The PDK used here is IHP SG13G2 with a modified .lib file: the timing, capacitance and power values were changed, while the .lef, .gds and wire RC files are unchanged. All results below are for the modified .lib, and differ from what the original PDK gives.

File: src/rtl/jtroadf_romarb_pkg.sv
// jtroadf_romarb_pkg
// Shared encodings for the scroll/object ROM arbiter:
//   state_t    arbiter FSM state (2 bits)
//   owner_t    which requester owns the outstanding SDRAM fetch
//   region_bit SDRAM address bit that selects scroll (0) or object (1) space
package jtroadf_romarb_pkg;

    typedef enum logic [1:0] {
        ST_IDLE  = 2'd0,
        ST_ISSUE = 2'd1,
        ST_WAIT  = 2'd2
    } state_t;

    typedef enum logic {
        OWN_SCR = 1'b0,
        OWN_OBJ = 1'b1
    } owner_t;

    function automatic int region_bit(input int aw);
        return aw - 1;
    endfunction

endpackage

File: src/rtl/jtroadf_romarb_slot.sv
// jtroadf_romarb_slot
// Single-entry cache for one requester of the ROM arbiter.
// Ports:
//   rst, clk        asynchronous active-high reset, clock
//   cs, addr        requester enable and word address
//   data            cached word (registered)
//   ok              data valid for the current addr (combinational hit)
//   pending         requester wants a word that is not cached
//   wr_en, wr_tag,  fill port driven by the arbiter when its fetch
//   wr_data         for this slot completes
module jtroadf_romarb_slot #(
    parameter int TW = 13,
    parameter int DW = 32
) (
    input  logic          rst,
    input  logic          clk,
    input  logic          cs,
    input  logic [TW-1:0] addr,
    output logic [DW-1:0] data,
    output logic          ok,
    output logic          pending,
    input  logic          wr_en,
    input  logic [TW-1:0] wr_tag,
    input  logic [DW-1:0] wr_data
);

    logic [TW-1:0] tag;
    logic          valid;

    always_ff @(posedge clk or posedge rst) begin
        if (rst) begin
            tag   <= '0;
            data  <= '0;
            valid <= 1'b0;
        end else if (wr_en) begin
            tag   <= wr_tag;
            data  <= wr_data;
            valid <= 1'b1;
        end
    end

    // Hit is zero-latency; a requester that moves its address simply misses.
    assign ok      = cs & valid & (addr == tag);
    assign pending = cs & ~ok;

endmodule

File: src/rtl/jtroadf_romarb.sv
// jtroadf_romarb
// Shares one 32-bit SDRAM ROM slot between the scroll layer (time critical)
// and the object layer. Each requester has a single-entry cache; misses are
// fetched one at a time through an IDLE -> ISSUE -> WAIT sequence.
// Ports:
//   rst, clk                      asynchronous active-high reset, clock
//   scr_cs/addr/data/ok           scroll requester port
//   obj_cs/addr/data/ok           object requester port
//   rom_cs/addr/data/ok           SDRAM bank port
// Build option: define JTROADF_ROMARB_RR_EN to alternate grants when both
// requesters miss at once; otherwise scroll has fixed priority.
//
// state    | meaning
// ---------+------------------------------------------------------------
// ST_IDLE  | rom_cs low, pick a pending requester and latch its address
// ST_ISSUE | rom_cs high, rom_ok ignored (may be stale from last address)
// ST_WAIT  | rom_cs high, capture rom_data into the owner's cache on rom_ok
module jtroadf_romarb
    import jtroadf_romarb_pkg::*;
#(
    parameter int SW = 13,
    parameter int OW = 14,
    parameter int AW = 15,
    parameter int DW = 32
) (
    input  logic          rst,
    input  logic          clk,
    input  logic          scr_cs,
    input  logic [SW-1:0] scr_addr,
    output logic [DW-1:0] scr_data,
    output logic          scr_ok,
    input  logic          obj_cs,
    input  logic [OW-1:0] obj_addr,
    output logic [DW-1:0] obj_data,
    output logic          obj_ok,
    output logic          rom_cs,
    output logic [AW-1:0] rom_addr,
    input  logic [DW-1:0] rom_data,
    input  logic          rom_ok
);

    localparam int RB = region_bit(AW);

    state_t        state;
    owner_t        owner;
    logic          scr_pend, obj_pend, grant_obj;
    logic          scr_wr, obj_wr;
    logic [AW-1:0] scr_rom, obj_rom;

    always_comb begin
        scr_rom     = AW'(scr_addr);
        scr_rom[RB] = 1'b0;
        obj_rom     = AW'(obj_addr);
        obj_rom[RB] = 1'b1;
    end

`ifdef JTROADF_ROMARB_RR_EN
    owner_t last_owner;
    assign grant_obj = obj_pend & (~scr_pend | (last_owner == OWN_SCR));
`else
    assign grant_obj = obj_pend & ~scr_pend;
`endif

    assign scr_wr = (state == ST_WAIT) && rom_ok && (owner == OWN_SCR);
    assign obj_wr = (state == ST_WAIT) && rom_ok && (owner == OWN_OBJ);

    always_ff @(posedge clk or posedge rst) begin
        if (rst) begin
            state      <= ST_IDLE;
            owner      <= OWN_SCR;
            rom_cs     <= 1'b0;
            rom_addr   <= '0;
`ifdef JTROADF_ROMARB_RR_EN
            last_owner <= OWN_OBJ;
`endif
        end else begin
            case (state)
                ST_IDLE: begin
                    if (scr_pend || obj_pend) begin
                        rom_cs <= 1'b1;
                        state  <= ST_ISSUE;
                        if (grant_obj) begin
                            owner    <= OWN_OBJ;
                            rom_addr <= obj_rom;
                        end else begin
                            owner    <= OWN_SCR;
                            rom_addr <= scr_rom;
                        end
`ifdef JTROADF_ROMARB_RR_EN
                        last_owner <= grant_obj ? OWN_OBJ : OWN_SCR;
`endif
                    end
                end
                ST_ISSUE: state <= ST_WAIT;
                ST_WAIT: begin
                    if (rom_ok) begin
                        rom_cs <= 1'b0;
                        state  <= ST_IDLE;
                    end
                end
                default: begin
                    rom_cs <= 1'b0;
                    state  <= ST_IDLE;
                end
            endcase
        end
    end

    // rom_addr is held for the whole fetch, so its low bits double as the
    // fetch tag written into the owner's cache.
    jtroadf_romarb_slot #(.TW(SW), .DW(DW)) u_scr (
        .rst     (rst),
        .clk     (clk),
        .cs      (scr_cs),
        .addr    (scr_addr),
        .data    (scr_data),
        .ok      (scr_ok),
        .pending (scr_pend),
        .wr_en   (scr_wr),
        .wr_tag  (rom_addr[SW-1:0]),
        .wr_data (rom_data)
    );

    jtroadf_romarb_slot #(.TW(OW), .DW(DW)) u_obj (
        .rst     (rst),
        .clk     (clk),
        .cs      (obj_cs),
        .addr    (obj_addr),
        .data    (obj_data),
        .ok      (obj_ok),
        .pending (obj_pend),
        .wr_en   (obj_wr),
        .wr_tag  (rom_addr[OW-1:0]),
        .wr_data (rom_data)
    );

endmodule

File: config.mk
export PLATFORM = ihp-sg13g2
export DESIGN_NAME = jtroadf_romarb
export DESIGN_NICKNAME = d
export VERILOG_FILES = /design/src/rtl/jtroadf_romarb_pkg.sv /design/src/rtl/jtroadf_romarb_slot.sv /design/src/rtl/jtroadf_romarb.sv
export SDC_FILE = /design/constraint.sdc
export NUM_CORES = 1
export LEC_CHECK = 0
export ABC_AREA = 0
export ABC_CLOCK_PERIOD_IN_PS = 1700
export BUFFER_PORTS_ARGS = -buffer_cell sg13g2_buf_2
export CORE_AREA = 25 25 155 158
export DETAILED_ROUTE_END_ITERATION = 12
export DIE_AREA = 0 0 180 183
export LIB_FILES = /design/modified/sg13g2_stdcell_typ_1p20V_25C.lib
export PLACE_DENSITY = 0.8
export SYNTH_ARGS = -nofsm -noshare
export SYNTH_HDL_FRONTEND = slang
export SYNTH_SLANG_ARGS = --single-unit
File: constraint.sdc
create_clock -name clk -period 1.7 [get_ports clk]
set_clock_uncertainty 0.15 [all_clocks]
set_input_delay 0.085 -clock clk [delete_from_list [all_inputs] [get_ports clk]]
set_output_delay 0.085 -clock clk [all_outputs]
set_load 0.02 [all_outputs]
File: ihp-sg13g2_excerpts/config.mk
# Some lines of ihp-sg13g2/config.mk
# A value set with ?= is a default, which the design's own settings replace.
export DONT_USE_CELLS += \
sg13g2_lgcp_1 \
sg13g2_sighold \
sg13g2_slgcp_1 \
sg13g2_dfrbp_2
export MIN_ROUTING_LAYER    ?= Metal2
export MAX_ROUTING_LAYER    ?= Metal5
File: ihp-sg13g2_excerpts/tech.lef
# Some lines of ihp-sg13g2/lef/sg13g2_tech.lef
LAYER Metal2
  TYPE ROUTING ;
  DIRECTION VERTICAL ;
  PITCH 0.48 ;
  WIDTH 0.20 ;
END Metal2
LAYER Metal3
  TYPE ROUTING ;
  DIRECTION HORIZONTAL ;
  PITCH 0.42 ;
  WIDTH 0.20 ;
END Metal3
LAYER Metal4
  TYPE ROUTING ;
  DIRECTION VERTICAL ;
  PITCH 0.48 ;
  WIDTH 0.20 ;
END Metal4
LAYER Metal5
  TYPE ROUTING ;
  DIRECTION HORIZONTAL ;
  PITCH 0.42 ;
  WIDTH 0.20 ;
END Metal5
# Some lines of ihp-sg13g2/lef/sg13g2_stdcell.lef
SITE CoreSite
  CLASS CORE ;
  SIZE 0.48 BY 3.78 ;
END CoreSite
File: ihp-sg13g2_excerpts/setRC.tcl
# Some lines of ihp-sg13g2/setRC.tcl
# kohm/um and pF/um, for estimates until the routed wires are extracted.
set_layer_rc -layer Metal2 -resistance 2.53519E-03 -capacitance 1.69121E-04
set_layer_rc -layer Metal3 -resistance 1.54329E-03 -capacitance 1.82832E-04
set_layer_rc -layer Metal4 -resistance 6.31424E-04 -capacitance 1.66454E-04
set_layer_rc -layer Metal5 -resistance 6.84051E-04 -capacitance 8.57431E-05
set_wire_rc -signal -resistance 2.07259E-03 -capacitance 1.73072E-04
set_wire_rc -clock -resistance 2.48603E-03 -capacitance 1.44812E-04
File: ihp-sg13g2_excerpts/modified/cells.lib
/* modified .lib (not the original values) */
/* Excerpt of the modified library that the flow read. Cells: for some kinds of gate, the type with
   the most total area after synthesis (run 1). Some cells of the worst setup path after synthesis
   (run 1) are included. Delay tables are given for some arcs of that path, cut to the rows and
   columns near its slews and loads. Where several tables fit an arc's edges, the slowest sets its
   delay; tables that set no delay on this path are left out. The other tables are samples, cut to
   their first index points. Everything else is left out. */
/* /design/modified/sg13g2_stdcell_typ_1p20V_25C.lib (modified) */
library (sg13g2_stdcell_typ_1p20V_25C) {
  delay_model : table_lookup;
  capacitive_load_unit (1,pf);
  leakage_power_unit : "1pW";
  time_unit : "1ns";
  voltage_unit : "1V";
  nom_voltage : 1.2;
  power_lut_template (POWER_7x7ds1) {
    variable_1 : input_transition_time;
    variable_2 : total_output_net_capacitance;
  }
  lu_table_template (TIMING_DELAY_7x7ds1) {
    variable_1 : input_net_transition;
    variable_2 : total_output_net_capacitance;
  }
  power_lut_template (passive_POWER_7x1ds1) {
    variable_1 : input_transition_time;
  }
  cell (sg13g2_a221oi_1) {
    area : 14.5152;
    cell_leakage_power : 126.285;
    pin (Y) {
      direction : "output";
      function : "!((A1*A2)+(B1*B2)+C1)";
      timing () {
        related_pin : "A2";
        timing_sense : negative_unate;
        timing_type : combinational;
        when : "(A1 * B1 * !B2 * !C1)";
        cell_rise (TIMING_DELAY_7x7ds1) {
          index_1 ("0.0186, 0.0966, 0.174");
          index_2 ("0.001, 0.0234");
          values ( \
            "0.0984554, 0.264172", \
            "0.123577, 0.290336", \
            "0.140643, 0.309774" \
          );
        }
      }
      internal_power () {
        related_pin : "C1";
        rise_power (POWER_7x7ds1) {
          index_1 ("0.0186, 0.0966");
          index_2 ("0.001, 0.0234");
          values ( \
            "0.00254203, 0.00275516", \
            "0.00244429, 0.00259215" \
          );
        }
      }
    }
    pin (A1) {
      direction : "input";
      capacitance : 0.00355986;
    }
    pin (A2) {
      direction : "input";
      capacitance : 0.00360296;
    }
    pin (B1) {
      direction : "input";
      capacitance : 0.00350944;
    }
    pin (B2) {
      direction : "input";
      capacitance : 0.00362471;
    }
    pin (C1) {
      direction : "input";
      capacitance : 0.00342708;
    }
  }
  cell (sg13g2_and2_1) {
    area : 9.072;
    cell_leakage_power : 187.15;
    pin (X) {
      direction : "output";
      function : "(A*B)";
      timing () {
        related_pin : "A";
        timing_sense : positive_unate;
        timing_type : combinational;
        cell_rise (TIMING_DELAY_7x7ds1) {
          index_1 ("0.0186, 0.0966, 0.174");
          index_2 ("0.001, 0.0234");
          values ( \
            "0.0563529, 0.11482", \
            "0.0837141, 0.143008", \
            "0.101669, 0.161666" \
          );
        }
      }
    }
    pin (A) {
      direction : "input";
      capacitance : 0.00213575;
    }
    pin (B) {
      direction : "input";
      capacitance : 0.00213034;
    }
  }
  cell (sg13g2_buf_1) {
    area : 7.2576;
    cell_leakage_power : 182.023;
    pin (X) {
      direction : "output";
      function : "A";
    }
    pin (A) {
      direction : "input";
      capacitance : 0.00203705;
    }
  }
  cell (sg13g2_buf_4) {
    area : 14.5152;
    pin (X) {
      direction : "output";
      function : "A";
      timing () {
        related_pin : "A";
        timing_sense : positive_unate;
        timing_type : combinational;
        cell_fall (TIMING_DELAY_7x7ds1) {
          index_1 ("0.0186, 0.0966, 0.174");
          index_2 ("0.001, 0.0936");
          values ( \
            "0.0362179, 0.0734547", \
            "0.0579102, 0.0957319", \
            "0.0722245, 0.111256" \
          );
        }
      }
    }
    pin (A) {
      direction : "input";
      capacitance : 0.00333193;
    }
  }
  cell (sg13g2_dfrbpq_1) {
    area : 48.9888;
    cell_leakage_power : 857.667;
    pin (Q) {
      direction : "output";
      function : "IQ";
      timing () {
        related_pin : "CLK";
        timing_sense : non_unate;
        timing_type : rising_edge;
        cell_fall (TIMING_DELAY_7x7ds1) {
          index_1 ("0.0186, 0.0966");
          index_2 ("0.001, 0.0234");
          values ( \
            "0.0971996, 0.131744", \
            "0.120893, 0.155517" \
          );
        }
      }
    }
    pin (CLK) {
      direction : "input";
      capacitance : 0.00227114;
      internal_power () {
        rise_power (passive_POWER_7x1ds1) {
          index_1 ("0.0186, 0.0966, 0.174");
          values ( \
            "0.0124829, 0.0120464, 0.0120762" \
          );
        }
      }
    }
    pin (D) {
      direction : "input";
      capacitance : 0.00116409;
    }
    pin (RESET_B) {
      direction : "input";
      capacitance : 0.00417106;
    }
    ff (IQ,IQN) {
      clear : "RESET_B'";
      clocked_on : "CLK";
      next_state : "D";
    }
  }
  cell (sg13g2_inv_1) {
    area : 5.4432;
    cell_leakage_power : 88.8345;
    pin (Y) {
      direction : "output";
      function : "!(A)";
      timing () {
        related_pin : "A";
        timing_sense : negative_unate;
        timing_type : combinational;
        cell_rise (TIMING_DELAY_7x7ds1) {
          index_1 ("0.0186, 0.0966");
          index_2 ("0.001, 0.0234");
          values ( \
            "0.0131614, 0.054334", \
            "0.0254934, 0.0815226" \
          );
        }
      }
    }
    pin (A) {
      direction : "input";
      capacitance : 0.00326889;
    }
  }
  cell (sg13g2_mux2_1) {
    area : 18.144;
    cell_leakage_power : 347.338;
    pin (X) {
      direction : "output";
      function : "(!S*A0)+(S*A1)";
      timing () {
        related_pin : "A0";
        timing_sense : positive_unate;
        timing_type : combinational;
        cell_rise (TIMING_DELAY_7x7ds1) {
          index_1 ("0.0186, 0.0966");
          index_2 ("0.001, 0.0234, 0.039");
          values ( \
            "0.0699862, 0.132546, 0.171869", \
            "0.101446, 0.1643, 0.203709" \
          );
        }
      }
      internal_power () {
        related_pin : "S";
        rise_power (POWER_7x7ds1) {
          index_1 ("0.0186, 0.0966, 0.174");
          index_2 ("0.001, 0.0234");
          values ( \
            "0.00907677, 0.00945737", \
            "0.00898543, 0.00934673", \
            "0.00895423, 0.00924473" \
          );
        }
      }
    }
    pin (A0) {
      direction : "input";
      capacitance : 0.00272494;
    }
    pin (A1) {
      direction : "input";
      capacitance : 0.00282692;
    }
    pin (S) {
      direction : "input";
      capacitance : 0.0049493;
    }
  }
  cell (sg13g2_nand2_1) {
    area : 7.2576;
    cell_leakage_power : 72.3086;
    pin (Y) {
      direction : "output";
      function : "!(A*B)";
    }
    pin (A) {
      direction : "input";
      capacitance : 0.00303023;
    }
    pin (B) {
      direction : "input";
      capacitance : 0.00312703;
    }
  }
  cell (sg13g2_nand4_1) {
    area : 10.8864;
    pin (Y) {
      direction : "output";
      function : "!(A*B*C*D)";
      timing () {
        related_pin : "C";
        timing_sense : negative_unate;
        timing_type : combinational;
        cell_fall (TIMING_DELAY_7x7ds1) {
          index_1 ("0.0186, 0.0966");
          index_2 ("0.001, 0.0234");
          values ( \
            "0.0601842, 0.195407", \
            "0.0796784, 0.218198" \
          );
        }
      }
    }
    pin (A) {
      direction : "input";
      capacitance : 0.00301458;
    }
    pin (B) {
      direction : "input";
      capacitance : 0.00316086;
    }
    pin (C) {
      direction : "input";
      capacitance : 0.00318052;
    }
    pin (D) {
      direction : "input";
      capacitance : 0.00314931;
    }
  }
  cell (sg13g2_nor4_1) {
    area : 10.8864;
    cell_leakage_power : 117.719;
    pin (Y) {
      direction : "output";
      function : "!(A+B+C+D)";
    }
    pin (A) {
      direction : "input";
      capacitance : 0.00355423;
    }
    pin (B) {
      direction : "input";
      capacitance : 0.00357357;
    }
    pin (C) {
      direction : "input";
      capacitance : 0.00353707;
    }
    pin (D) {
      direction : "input";
      capacitance : 0.00337078;
    }
  }
  cell (sg13g2_nor4_2) {
    area : 21.7728;
    pin (Y) {
      direction : "output";
      function : "!(A+B+C+D)";
      timing () {
        related_pin : "A";
        timing_sense : negative_unate;
        timing_type : combinational;
        cell_rise (TIMING_DELAY_7x7ds1) {
          index_1 ("0.0186, 0.0966, 0.174");
          index_2 ("0.001, 0.0468, 0.078");
          values ( \
            "0.0756187, 0.262558, 0.387936", \
            "0.0929288, 0.280242, 0.40607", \
            "0.104254, 0.293525, 0.419496" \
          );
        }
      }
    }
    pin (A) {
      direction : "input";
      capacitance : 0.00685307;
    }
    pin (B) {
      direction : "input";
      capacitance : 0.00680342;
    }
    pin (C) {
      direction : "input";
      capacitance : 0.00674975;
    }
    pin (D) {
      direction : "input";
      capacitance : 0.00658542;
    }
  }
  cell (sg13g2_o21ai_1) {
    area : 9.072;
    cell_leakage_power : 101.312;
    pin (Y) {
      direction : "output";
      function : "!((A1+A2)*B1)";
      timing () {
        related_pin : "A1";
        timing_sense : negative_unate;
        timing_type : combinational;
        cell_rise (TIMING_DELAY_7x7ds1) {
          index_1 ("0.0186, 0.0966, 0.174");
          index_2 ("0.001, 0.0234");
          values ( \
            "0.0561469, 0.187847", \
            "0.0800926, 0.215067", \
            "0.0956626, 0.238363" \
          );
        }
      }
    }
    pin (A1) {
      direction : "input";
      capacitance : 0.00350641;
    }
    pin (A2) {
      direction : "input";
      capacitance : 0.00347422;
    }
    pin (B1) {
      direction : "input";
      capacitance : 0.00333802;
    }
  }
  cell (sg13g2_or2_1) {
    area : 9.072;
    cell_leakage_power : 112.597;
    pin (X) {
      direction : "output";
      function : "(A+B)";
      timing () {
        related_pin : "A";
        timing_sense : positive_unate;
        timing_type : combinational;
        cell_rise (TIMING_DELAY_7x7ds1) {
          index_1 ("0.0186, 0.0966");
          index_2 ("0.001, 0.0234");
          values ( \
            "0.035511, 0.0770748", \
            "0.0589242, 0.100818" \
          );
        }
      }
    }
    pin (A) {
      direction : "input";
      capacitance : 0.00232062;
    }
    pin (B) {
      direction : "input";
      capacitance : 0.00215929;
    }
  }
  cell (sg13g2_xor2_1) {
    area : 14.5152;
    cell_leakage_power : 201.451;
    pin (X) {
      direction : "output";
      function : "(A^B)";
      timing () {
        related_pin : "A";
        timing_sense : positive_unate;
        timing_type : combinational;
        when : "!B";
        cell_fall (TIMING_DELAY_7x7ds1) {
          index_1 ("0.0186, 0.0966");
          index_2 ("0.001, 0.0234, 0.039");
          values ( \
            "0.0771381, 0.131287, 0.162452", \
            "0.102592, 0.157634, 0.188953" \
          );
        }
      }
    }
    pin (A) {
      direction : "input";
      capacitance : 0.00557291;
    }
    pin (B) {
      direction : "input";
      capacitance : 0.00498154;
    }
  }
}
Results with the modified .lib:
# --- After elaboration in Yosys (flattened, before gate mapping) ---
# Index checks and enable logic that the tools add are counted.
totals:
  regBits: 112
  inputBits: 64
  output_inout_bits: 82
op_classes:
  n_eq_ne: 6
  n_mux: 8
  n_bitwise: 12
  reduce_logical: 8
ops:
  columns: ["operator", "n"]
  rows:
  - ["15-bit two-way mux", 1]
  - ["14-bit equality test", 1]
  - ["13-bit equality test", 1]
  - ["1-bit bitwise AND", 7]
  - ["2-bit case mux with 3 select lines", 1]
  - ["1-bit inverter", 5]
  - ["2-bit two-way mux", 2]
  - ["2-bit != test, second input constant", 2]
  - ["2-bit AND reduction", 2]
  - ["1-bit logical AND", 3]
  - ["1-bit two-way mux", 3]
  - ["1-bit case mux with 3 select lines", 1]
  - ["3-bit AND reduction", 1]
  - ["2-bit by 1-bit equality test with 1-bit output, second input constant", 1]
  - ["2-bit equality test, second input constant", 1]
  - ["2-bit zero test", 1]
  - ["1-bit logical OR", 1]

# --- Logic depth before layout (Yosys ltp) ---
# Gate-level depths: netlist (run 1).
logic_depth:
  ltp_word: 7
  ltp_mapped: 8
  mapped_depth_nobuf: 5

# --- Cells and area by module ---
# A second synthesis (run 1) with hierarchy kept.
unflattened:
  cells_unflattened: 304
  area_unflattened_um2: 8449.6
by_module_without_submodules:
  columns: ["module", "n_inst", "cells_each", "area_each_um2", "seq_area_each_um2"]
  rows:
  - ["jtroadf_romarb_slot (u_obj)", 1, 121, 3470.9, 2302.5]
  - ["jtroadf_romarb_slot (u_scr)", 1, 117, 3391.1, 2253.5]
  - ["jtroadf_romarb", 1, 66, 1587.6, 881.8]

# --- Least setup slack after synthesis (run 1) ---
# OpenSTA, ideal clock, no wires.
synth_path:
  kind: "reg-to-reg"
  startpoint: "register u_scr.tag[7]"
  endpoint: "register rom_addr[0]"
  setup_ns: 0.081
  arrival_ns: 0.801
  t_required_ns: 1.469
  path_slack_ns: 0.668
  path_stages_with_launch: 8
  n_path_buf: 2
  synth_period_minus_slack_ns: 1.032
  cell_sequence: "dfrbpq_1 xor2_1 nor4_2 nand4_1 buf_4 a221oi_1 buf_2 a221oi_1"
synth_between:
  elab_chain_cells: 7
  word_cells_on_any_way: 9
  classes_between: "eq/ne: 1; mux: 1; bitwise: 5; reduce/logical: 2"
synth_rtl:
  columns: ["element", "line_no", "rtl"]
  rows:
  - ["start, declared", "jtroadf_romarb_slot.sv:27", "logic [TW-1:0] tag;"]
  - ["start signal, assigned", "jtroadf_romarb_slot.sv:36", "tag <= wr_tag;"]
  - ["13-bit equality test *", "jtroadf_romarb_slot.sv:43", "assign ok = cs & valid & (addr == tag);"]
  - ["1-bit bitwise AND *", "jtroadf_romarb_slot.sv:43", null]
  - ["1-bit inverter *", "jtroadf_romarb_slot.sv:44", "assign pending = cs & ~ok;"]
  - ["1-bit bitwise AND *", "jtroadf_romarb_slot.sv:44", null]
  - ["1-bit inverter", "jtroadf_romarb.sv:61", "assign grant_obj = obj_pend & ~scr_pend;"]
  - ["1-bit bitwise AND", "jtroadf_romarb.sv:61", null]
  - ["15-bit two-way mux", "jtroadf_romarb.sv:82", "if (grant_obj) begin"]
  - ["end signal, assigned", "jtroadf_romarb.sv:84", "rom_addr <= obj_rom;"]
  - ["end signal, assigned", "jtroadf_romarb.sv:87", "rom_addr <= scr_rom;"]
  - ["end, declared", "jtroadf_romarb.sv:37", "output logic [AW-1:0] rom_addr,"]
# Mark *: on every way between the ends. The rest lies on a longest branch, timed or not.
# A chain may end at the register's enable or synchronous reset.

# --- Worst setup path after layout (run 1) ---
layout_path:
  startpoint: "input scr_addr[4]"
  endpoint: "register rom_addr[4]"
layout_between:
  elab_chain_cells: 7
  word_cells_on_any_way: 9
  classes_between: "eq/ne: 1; mux: 1; bitwise: 5; reduce/logical: 2"
layout_rtl:
  columns: ["element", "line_no", "rtl"]
  rows:
  - ["start, declared", "jtroadf_romarb.sv:29", "input logic [SW-1:0] scr_addr,"]
  - ["13-bit equality test", "jtroadf_romarb_slot.sv:43", null]
  - ["1-bit bitwise AND", "jtroadf_romarb_slot.sv:43", null]
  - ["1-bit inverter", "jtroadf_romarb_slot.sv:44", null]
  - ["1-bit bitwise AND", "jtroadf_romarb_slot.sv:44", null]
  - ["1-bit inverter", "jtroadf_romarb.sv:61", null]
  - ["1-bit bitwise AND", "jtroadf_romarb.sv:61", null]
  - ["15-bit two-way mux", "jtroadf_romarb.sv:82", null]
# Several ways; a longest one is shown, not always the timed one.

# --- Use of the excerpt's cells after synthesis (run 1) ---
synth_cell_usage:
  columns: ["lib_cell", "n", "area_um2"]
  rows:
  - ["dfrbpq_1", 111, 5437.8]
  - ["mux2_1", 91, 1651.1]
  - ["a221oi_1", 28, 406.4]
  - ["xor2_1", 26, 377.4]
  - ["inv_1", 33, 179.6]
  - ["buf_1", 20, 145.2]
  - ["and2_1", 5, 45.4]
  - ["nor4_1", 4, 43.5]
  - ["nor4_2", 2, 43.5]
  - ["nand2_1", 4, 29.0]
  - ["nand4_1", 2, 21.8]
  - ["o21ai_1", 2, 18.1]
  - ["or2_1", 2, 18.1]
  - ["buf_4", 1, 14.5]
  - ["types not in the excerpt (9)", 13, 128.8]
  - ["total", 344, 8560.3]

# --- Cell delays on the worst setup path before layout (run 1) ---
# OpenSTA, ideal clock, no wires.
synth_launch:
  kind: "reg-to-reg"
  launch_clk_at_ns: 0.0000
synth_path_arcs:
  columns: ["lib_cell", "arc", "edges", "in_slew_ns", "fanout", "output_load_pF", "arc_delay_ns"]
  rows:
  - ["dfrbpq_1", "CLK to Q", "rise to fall", 0.0000, 2, 0.0082, 0.1026]
  - ["xor2_1", "A to X", "fall to fall", 0.0221, 1, 0.0069, 0.0926]
  - ["nor4_2", "A to Y", "fall to rise", 0.0537, 1, 0.0033, 0.0928]
  - ["nand4_1", "C to Y", "rise to fall", 0.0634, 1, 0.0032, 0.0848]
  - ["buf_4", "A to X", "fall to fall", 0.0623, 9, 0.0289, 0.0597]
  - ["a221oi_1", "A2 to Y", "fall to rise", 0.0220, 5, 0.0163, 0.2129]
  - ["buf_2", "A to X", "rise to rise", 0.2238, 10, 0.0350, 0.1067]
  - ["a221oi_1", "B1 to Y", "rise to fall", 0.0495, 1, 0.0012, 0.0489]
synth_capture:
  arrival_ns: 0.8010
  t_required_ns: 1.4687
  path_slack_ns: 0.6676

Results with the modified .lib:
==> impl_metrics.json, run 1 <==
{
  "netlist_area_um2": 8560,
  "io_buffers": 145,
  "wl_metal3_mm": 8.22,
  "crit_required_ns": 1.65,
  "drtIter0Drc": 242,
  "post-dp-hpwl_mm": 15.3,
  "routed_wl_mm": 19.6,
  "multi_input_area_um2": 2770,
  "synthCells": 344,
  "drv_cap": 0,
  "tap_cells": 0,
  "cts_root_buf": "buf_4",
  "status": "finished, violations left",
  "peakVddDrop_uv": 14200,
  "route.antenna.remaining_nets": 0,
  "slew_viol_final": 0,
  "antenna_cells": 0,
  "num_vias": 3504,
  "clock_sinks": 111,
  "wl_metal4_um": 595,
  "synth_fp_nets": 408,
  "synth_top_flop_cell": "dfrbpq_1",
  "fin_tns_setup_ns": 0,
  "leakage_uw": 0.701,
  "wl_per_cell_um": 33.1,
  "path_class": "in2reg",
  "cts_tree": "done",
  "cts_setup_buffers": 0,
  "grt_pass1_wl_mm": 29.2,
  "insertion_delay_ns": 0.17,
  "nets": 658,
  "grt_max_degree": 17,
  "cp-startpoint": "scr_addr[4]",
  "drt_pass1_iterations": 4,
  "power_density_nw_per_um2": 892,
  "crit-reg2reg-launch": "u_scr.tag[0]",
  "htreeDepth": 4,
  "post-route-min-period_ns": 1.61,
  "cts_buffers": 17,
  "io_pins": 146,
  "finalSetupViolations": 0,
  "rsz0062_at_grt": "no",
  "ys_types": 23,
  "startpoint_type": "input pin",
  "routed.top_layer": "Metal5",
  "coreArea_um2": 16600,
  "wl_metal2_mm": 10.8,
  "worst_slew_pin_slew_ns": 0.299,
  "syn_area_per_cell_um2": 24.9,
  "ys_seq_area_share_pct": 63.5,
  "critPathMaxFanout": 8,
  "hp-start": "rom_cs",
  "drc": 0,
  "nFillCells": 692,
  "ctsResizeCount": 0,
  "die_x_um": 180,
  "die-height_um": 183,
  "fmax_ghz": 0.620,
  "grt-ovfl-total": 0,
  "end_kind": "flop",
  "clk_pin_slew_ns": 0.02,
  "grt_pass1_vias": 3825,
  "violations": "max-fanout violations",
  "vias_per_cell": 5.91,
  "relSlewSlack_pct": 88.1,
  "yosysWarnings": 1,
  "post_route_cells_drive_above_1_share_pct": 28.5,
  "dieArea_um2": 32900,
  "cp.arrival_ns": 1.56,
  "place.gp.congestion": 0.546,
  "synth_seq_cells": 111,
  "syn_to_final_growth_pct": 33.8,
  "initial_utilization_pct": 51.6,
  "hp-class": "reg2reg",
  "grt_usage_pct": 7.96,
  "clock_path_buffers": 2,
  "hold_viol": 0,
  "fin_crit_sh_pct": 95.0,
  "post-route-util_pct": 69.0,
  "seq_area_um2": 5440,
  "drv_fanout": 1,
  "placement_rows": 34,
  "antenna_found_initial": 0
}
synthesized netlist by cell type (2+ instances only):
cell	n	area [um2]
xor2_1	26	377
dfrbpq_1	111	5440
nand2_1	4	29.0
and2_1	5	45.4
or2_1	2	18.1
inv_1	33	180
buf_1	20	145
nor4_1	4	43.5
nand2b_1	2	18.1
nor4_2	2	43.5
nand4_1	2	21.8
nor3_1	3	27.2
nor2_1	2	14.5
a221oi_1	28	406
mux2_1	91	1650
o21ai_1	2	18.1
critical path, cell delays in order:
cell,delay [ns]
dlygate4sd3_1,0.21
buf_2,0.04
xor2_1,0.09
nor4_1,0.16
nand4_1,0.23
a221oi_1,0.17
buf_1,0.12
buf_1,0.13
a221oi_1,0.10
dlygate4sd3_1,0.24
routing by layer:
layer   vias up  global-route usage, %
Metal1     1804                      -
Metal2     1615                   20.9
Metal3       83                   11.9
Metal4        2                 0.0813
Metal5        -                      0
registers in the layout, indices dropped and copies added (netlist names):
register	count
u_obj.valid	1
u_obj.tag	14
u_obj.data	32
u_scr.data	32
state	2
rom_addr	15
rom_cs	1
u_scr.valid	1
u_scr.tag	13
cells in the final DEF (no fill, tap or decap):
master / n
or2_1: 2
buf_2: 150
mux2_1: 91
nor4_2: 2
a221oi_1: 28
a21oi_1: 1
o21ai_1: 2
dfrbpq_1: 111
and2_1: 5
nand2b_1: 2
and3_1: 1
xor2_1: 26
nor2_1: 2
buf_4: 1
a22oi_1: 1
inv_1: 33
xnor2_1: 1
buf_1: 43
buf_8: 16
nand2_1: 4
dlygate4sd3_1: 61
nand4_1: 2
nor3_1: 3
nor4_1: 4
a21o_1: 1
report_power, final:
part           switching, uW  internal (uW)  total, uW
logic                   1440           1320       2750
clock network            516            472        988
registers                520           5950       6470
total                   2470           7740      10200
area by class of cell:
cell class,count,area share (%)
Sequential cell,111,47.5
Multi-Input combinational cell,178,24.2
Inverter,33,1.57
Clock buffer,18,3.50
Timing Repair Buffer,253,23.2
cells by family (layout without fill, tap and decap cells):
family	count (synthesis)	in the layout	synth area share, %
AOI/OAI and AO/OA	33	33	5.34
xor gates and xnor gates	27	27	4.58
DFF	111	111	63.5
and+or+nand+nor	27	27	3.20
buffers and inverters	55	304	4.07
muxes	91	91	19.3
stage by stage:
step / instances / setup WS (ns) / hold slack [ns] / total power, uW / cell area, um2
after detailed placement: 514 / 0.386 / 0.0359 / 9070 / 10100
after global placement: 514 / 0.483 / 0.0334 / 8960 / 10100
final: 593 / 0.0858 / 0.0367 / 10200 / 11500
after global routing: 593 / 0.0387 / 0.0487 / 10700 / 11500
after CTS: 593 / 0.156 / 0.0407 / 10300 / 11500
after floorplan: 344 / 0.387 / -0.00705 / 8000 / 8560
final timing paths:
check	cells past startpoint	slack [ns]	to
setup / recovery	10	0.09	rom_addr[4]
hold / removal	2	0.04	rom_cs
setup reg to reg	8	0.13	rom_addr[4]
hold reg to reg	2	0.04	rom_cs
max in group asynchronous	7	0.76	u_scr.tag[9]
min in group asynchronous	3	0.17	u_scr.data[6]
repair_timing:
item | 4_1_cts | 5_1_grt
endpoints found under the setup margin | 0 | 0
endpoints found under the hold margin | 82 | 0
hold buffers | 61 | 0
Power figures use the tool's default switching activity.
==> inputs of run 2 (changes only) <==
--- a/config.mk
+++ b/config.mk
@@ -13,6 +13,8 @@
 export DIE_AREA = 0 0 180 183
 export LIB_FILES = /design/modified/sg13g2_stdcell_typ_1p20V_25C.lib
 export PLACE_DENSITY = 0.8
+export RECOVER_POWER = 25
+export REMOVE_ABC_BUFFERS = 1
 export SYNTH_ARGS = -nofsm -noshare
 export SYNTH_HDL_FRONTEND = slang
 export SYNTH_SLANG_ARGS = --single-unit
Results with the modified .lib:
==> run 2 against run 1 <==
Against the previous run: the flow still finishes with violations (max-fanout violations); critical path depth down 1; register-to-register slack better by 0.13 ns; non-clock buffer count down 4; die area unchanged; hold slack worse by 0.00077 ns; sequential power about the same; count of clock-buffer cells in the layout unchanged; flip-flop and latch count unchanged; utilization down 0.83 points; highest routed layer unchanged.
==> impl_metrics.json, run 2 (synthesized netlist as in run 1, its figures left out) <==
{
  "status": "finished, violations left",
  "violations": "max-fanout violations",
  "worst_slew_pin_slew_ns": 0.350,
  "drtIter0Drc": 203,
  "crit_chain": "dlygate4sd3_1 > buf_2 > xor2_1 > nor4_1 > nand4_1 > buf_1 > a221oi_1 > a221oi_1 > dlygate4sd3_1",
  "die-height_um": 183,
  "clock_sinks": 111,
  "tap_cells": 0,
  "peakVddDrop_uv": 11000,
  "grt_pass1_wl_mm": 28.8,
  "power_density_nw_per_um2": 892,
  "insertion_delay_ns": 0.17,
  "crit_required_ns": 1.65,
  "post_route_cells_drive_above_1_share_pct": 18.5,
  "wl_metal4_um": 352,
  "cts_root_buf": "buf_4",
  "place.gp.congestion": 0.574,
  "finalPower_uw": 10100,
  "grt_pass1_vias": 3911,
  "stdcell_count": 589,
  "cts_setup_buffers": 0,
  "nets": 654,
  "fin_hold_ws_ns": 0.0360,
  "ctsResizeCount": 0,
  "clock_path_buffers": 2,
  "dieArea_um2": 32900,
  "cts_buffers": 17,
  "grt_max_degree": 17,
  "routed_wl_mm": 19.0,
  "rsz0062_at_grt": "no",
  "startpoint_type": "input pin",
  "drv_fanout": 1,
  "drv_cap": 0,
  "num_vias": 3482,
  "coreArea_um2": 16600,
  "top_regs": "u_obj.data (32), u_scr.data (32), rom_addr (15)",
  "route.antenna.remaining_nets": 0,
  "cp_slowest_stage_delay_ns": 0.28,
  "ctsHoldBuffers": 61,
  "placement_rows": 34,
  "grt_usage_pct": 7.75,
  "hp-class": "reg2reg",
  "final_common_cell": "dfrbpq_1",
  "metal4_usage_pct": 0.0542,
  "setup_slack_ns": 0.215,
  "post-route-min-period_ns": 1.49,
  "end_kind": "flop",
  "hold_viol": 0,
  "cp.arrival_ns": 1.43,
  "syn_to_final_growth_pct": 32.2,
  "path_class": "in2reg",
  "final_cell_mix": "dfrbpq_1 (111), buf_1 (99), mux2_1 (91)",
  "initial_utilization_pct": 51.6,
  "io_pins": 146,
  "drc": 0,
  "cts_tree": "done",
  "relSlewSlack_pct": 86.0,
  "seq_area_um2": 5440,
  "grtUsagemetal2_pct": 18.4,
  "wl_per_cell_um": 32.3,
  "clk_pin_slew_ns": 0.02,
  "nFillCells": 733,
  "finalSetupViolations": 0,
  "busiest_layer": "Metal2",
  "antenna_found_initial": 0,
  "io_buffers": 145,
  "place_ws_ns": 0.486,
  "wl_metal2_mm": 9.47,
  "fin_crit_sh_pct": 87.4,
  "slew_viol_final": 0,
  "grt-ovfl-total": 0,
  "cp_top_family": "buffers and inverters",
  "post-dp-hpwl_mm": 14.6,
  "leakage_uw": 0.697,
  "critPathMaxFanout": 8,
  "dpl.cell_count": 510,
  "fin_tns_setup_ns": 0,
  "htreeDepth": 4,
  "die_x_um": 180,
  "cp_num_buf_inv": 4,
  "critical-path-slowest-cell": "nand4_1",
  "multi_input_area_um2": 2770,
  "vias_per_cell": 5.91,
  "fmax_ghz": 0.673,
  "drt_pass1_iterations": 4,
  "antenna_cells": 0,
  "wl_metal3_mm": 9.18,
  "globalRoutemetal3Util_pct": 13.2
}
[run 2: cell count changes in the layout (fill, tap and decap cells not counted), sizes merged]
cell  delta
buf      -4
[run 2: path summary, 6_finish.rpt]
path,start,to,slack (ns),depth (start not counted)
worst max-delay path,obj_addr[1],rom_addr[0],0.21,9
worst min-delay path,u_obj.valid,u_obj.valid,0.04,1
worst max register to register,u_obj.tag[1],rom_addr[0],0.26,7
worst min register to register,u_obj.valid,u_obj.valid,0.04,1
max in group asynchronous,rst,u_scr.data[6],0.85,6
min in group asynchronous,rst,u_scr.data[30],0.16,3
[run 2: through the flow]
stage	util [%]	area (um2)
after floorplan	-	8390
after global placement	60.4	10000
after detailed placement	60.4	10000
after CTS	68.8	11400
after global routing	68.2	11300
final	68.2	11300
[run 2: metal layers]
layer	vias to the layer above	part of all wire (%)
Metal1	1795	-
Metal2	1626	50
Metal3	59	48
Metal4	2	1.8
Metal5	-	0.22
[run 2: layout make-up]
cell class                      instances  share of cell area [%]
Multi-Input combinational cell        178                    24.5
Sequential cell                       111                    48.1
Timing Repair Buffer                  249                    22.3
Inverter                               33                    1.59
Clock buffer                           18                    3.54
[run 2: power by group]
part           internal (uW)  total [uW]  switching, uW
Clock                    472         992            520
Combinational           1220        2630           1410
Sequential              5950        6470            516
Total                   7650       10100           2450
==> inputs of run 3 (changes only) <==
--- a/config.mk
+++ b/config.mk
@@ -9,9 +9,11 @@
 export ABC_CLOCK_PERIOD_IN_PS = 1700
 export BUFFER_PORTS_ARGS = -buffer_cell sg13g2_buf_2
 export CORE_AREA = 25 25 155 158
+export CTS_CLUSTER_SIZE = 7
 export DETAILED_ROUTE_END_ITERATION = 12
 export DIE_AREA = 0 0 180 183
 export LIB_FILES = /design/modified/sg13g2_stdcell_typ_1p20V_25C.lib
+export MAX_ROUTING_LAYER = Metal4
 export PLACE_DENSITY = 0.8
 export RECOVER_POWER = 25
 export REMOVE_ABC_BUFFERS = 1
Results with the modified .lib:
==> run 3 against run 2 <==
Against the previous run: the flow still finishes with violations (max-fanout violations); fmax is 1.2% lower; cell count did not move; combinational power about the same; clock power barely moved.
==> impl_metrics.json, run 3 (synthesized netlist as in run 1, its figures left out) <==
{
  "status": "finished, violations left",
  "violations": "max-fanout violations",
  "antenna_cells": 0,
  "post-route-min-period_ns": 1.50,
  "slew_viol_final": 0,
  "place_ws_ns": 0.486,
  "cp_slowest_stage_delay_ns": 0.27,
  "crit_chain": "dlygate4sd3_1 > buf_2 > xor2_1 > nor4_1 > nand4_1 > buf_1 > a221oi_1 > a221oi_1 > dlygate4sd3_1",
  "fin_hold_ws_ns": 0.0360,
  "routed_wl_mm": 19.0,
  "wl_per_cell_um": 32.3,
  "power_density_nw_per_um2": 893,
  "die-height_um": 183,
  "hold_viol": 0,
  "post-dp-hpwl_mm": 14.6,
  "io_buffers": 145,
  "startpoint_type": "input pin",
  "insertion_delay_ns": 0.17,
  "vias_per_cell": 5.95,
  "coreArea_um2": 16600,
  "initial_utilization_pct": 51.6,
  "critPathMaxFanout": 8,
  "drt_pass1_iterations": 4,
  "drc": 0,
  "fmax_ghz": 0.665,
  "final_cell_mix": "dfrbpq_1 (111), buf_1 (99), mux2_1 (91)",
  "num_vias": 3507,
  "hp-class": "reg2reg",
  "grt_pass1_wl_mm": 28.8,
  "critical-path-slowest-cell": "nand4_1",
  "grt_max_degree": 17,
  "grt_usage_pct": 10.8,
  "clk_pin_slew_ns": 0.02,
  "top_regs": "u_obj.data (32), u_scr.data (32), rom_addr (15)",
  "htreeDepth": 4,
  "grt_pass1_vias": 3922,
  "grtUsagemetal2_pct": 18.4,
  "ctsResizeCount": 0,
  "globalRoutemetal3Util_pct": 13.1,
  "peakVddDrop_uv": 11000,
  "grt-ovfl-total": 0,
  "final_common_cell": "dfrbpq_1",
  "drv_cap": 0,
  "end_kind": "flop",
  "busiest_layer": "Metal2",
  "tap_cells": 0,
  "clock_path_buffers": 2,
  "stdcell_count": 589,
  "post_route_cells_drive_above_1_share_pct": 18.5,
  "rsz0062_at_grt": "no",
  "cts_root_buf": "buf_4",
  "relSlewSlack_pct": 85.4,
  "post-route-util_pct": 68.2,
  "io_pins": 146,
  "crit_required_ns": 1.65,
  "leakage_uw": 0.697,
  "worst_slew_pin_slew_ns": 0.367,
  "die_x_um": 180,
  "fin_tns_setup_ns": 0,
  "nets": 654,
  "place.gp.congestion": 0.717,
  "dieArea_um2": 32900,
  "cts_tree": "done",
  "drv_fanout": 1,
  "antenna_found_initial": 0,
  "metal4_usage_pct": 0.0542,
  "placement_rows": 34,
  "drtIter0Drc": 202,
  "path_class": "in2reg",
  "cp.arrival_ns": 1.45,
  "fin_crit_sh_pct": 88.4,
  "setup_slack_ns": 0.197,
  "cts_buffers": 17,
  "clock_sinks": 111,
  "syn_to_final_growth_pct": 32.2,
  "finalSetupViolations": 0,
  "route.antenna.remaining_nets": 0,
  "dpl.cell_count": 510
}
run 3: final timing paths:
path	from	endpoint	slack, ns	cells after the start
hold reg to reg	u_obj.valid	u_obj.valid	0.04	1
hold / removal	u_obj.valid	u_obj.valid	0.04	1
max in group asynchronous	rst	u_obj.tag[8]	0.85	6
min in group asynchronous	rst	u_scr.data[30]	0.16	3
setup / recovery	obj_addr[8]	rom_addr[0]	0.20	9
setup reg to reg	u_obj.tag[8]	rom_addr[0]	0.25	7
run 3: what timing repair did:
action / 4_1_cts / 5_1_grt
hold endpoints to repair: 84 / 0
hold buffers: 61 / 0
setup buffers: 0 / 0
run 3: critical path: cells and delay by family:
kind / cells / cell delay [ns]
buffers and inverters: 4 / 0.61
xor gates and xnor gates: 1 / 0.10
AOI/OAI and AO/OA: 2 / 0.20
and+or+nand+nor: 2 / 0.44
run 3: stage by stage:
stage | area, um2 | power (uW)
floorplan | 8390 | 8060
detailed placement | 10000 | 9050
finish | 11300 | 10100
global route | 11300 | 10600
CTS | 11400 | 10200
global placement | 10000 | 8960
run 3: per-layer routing:
metal	wire length, um	share of wire (%)
Metal5	0	0
Metal4	240	1.3
Metal3	9190	48
Metal2	9600	50
run 3: layout make-up:
type / instances / area (um2)
Clock buffer: 18 / 401
Sequential cell: 111 / 5440
Timing Repair Buffer: 249 / 2520
Inverter: 33 / 180
Multi-Input combinational cell: 178 / 2770
Fill cell: 733 / 5280
run 3: power breakdown:
part	switching [uW]	internal (uW)
clock network	521	472
logic	1420	1220
registers	516	5950
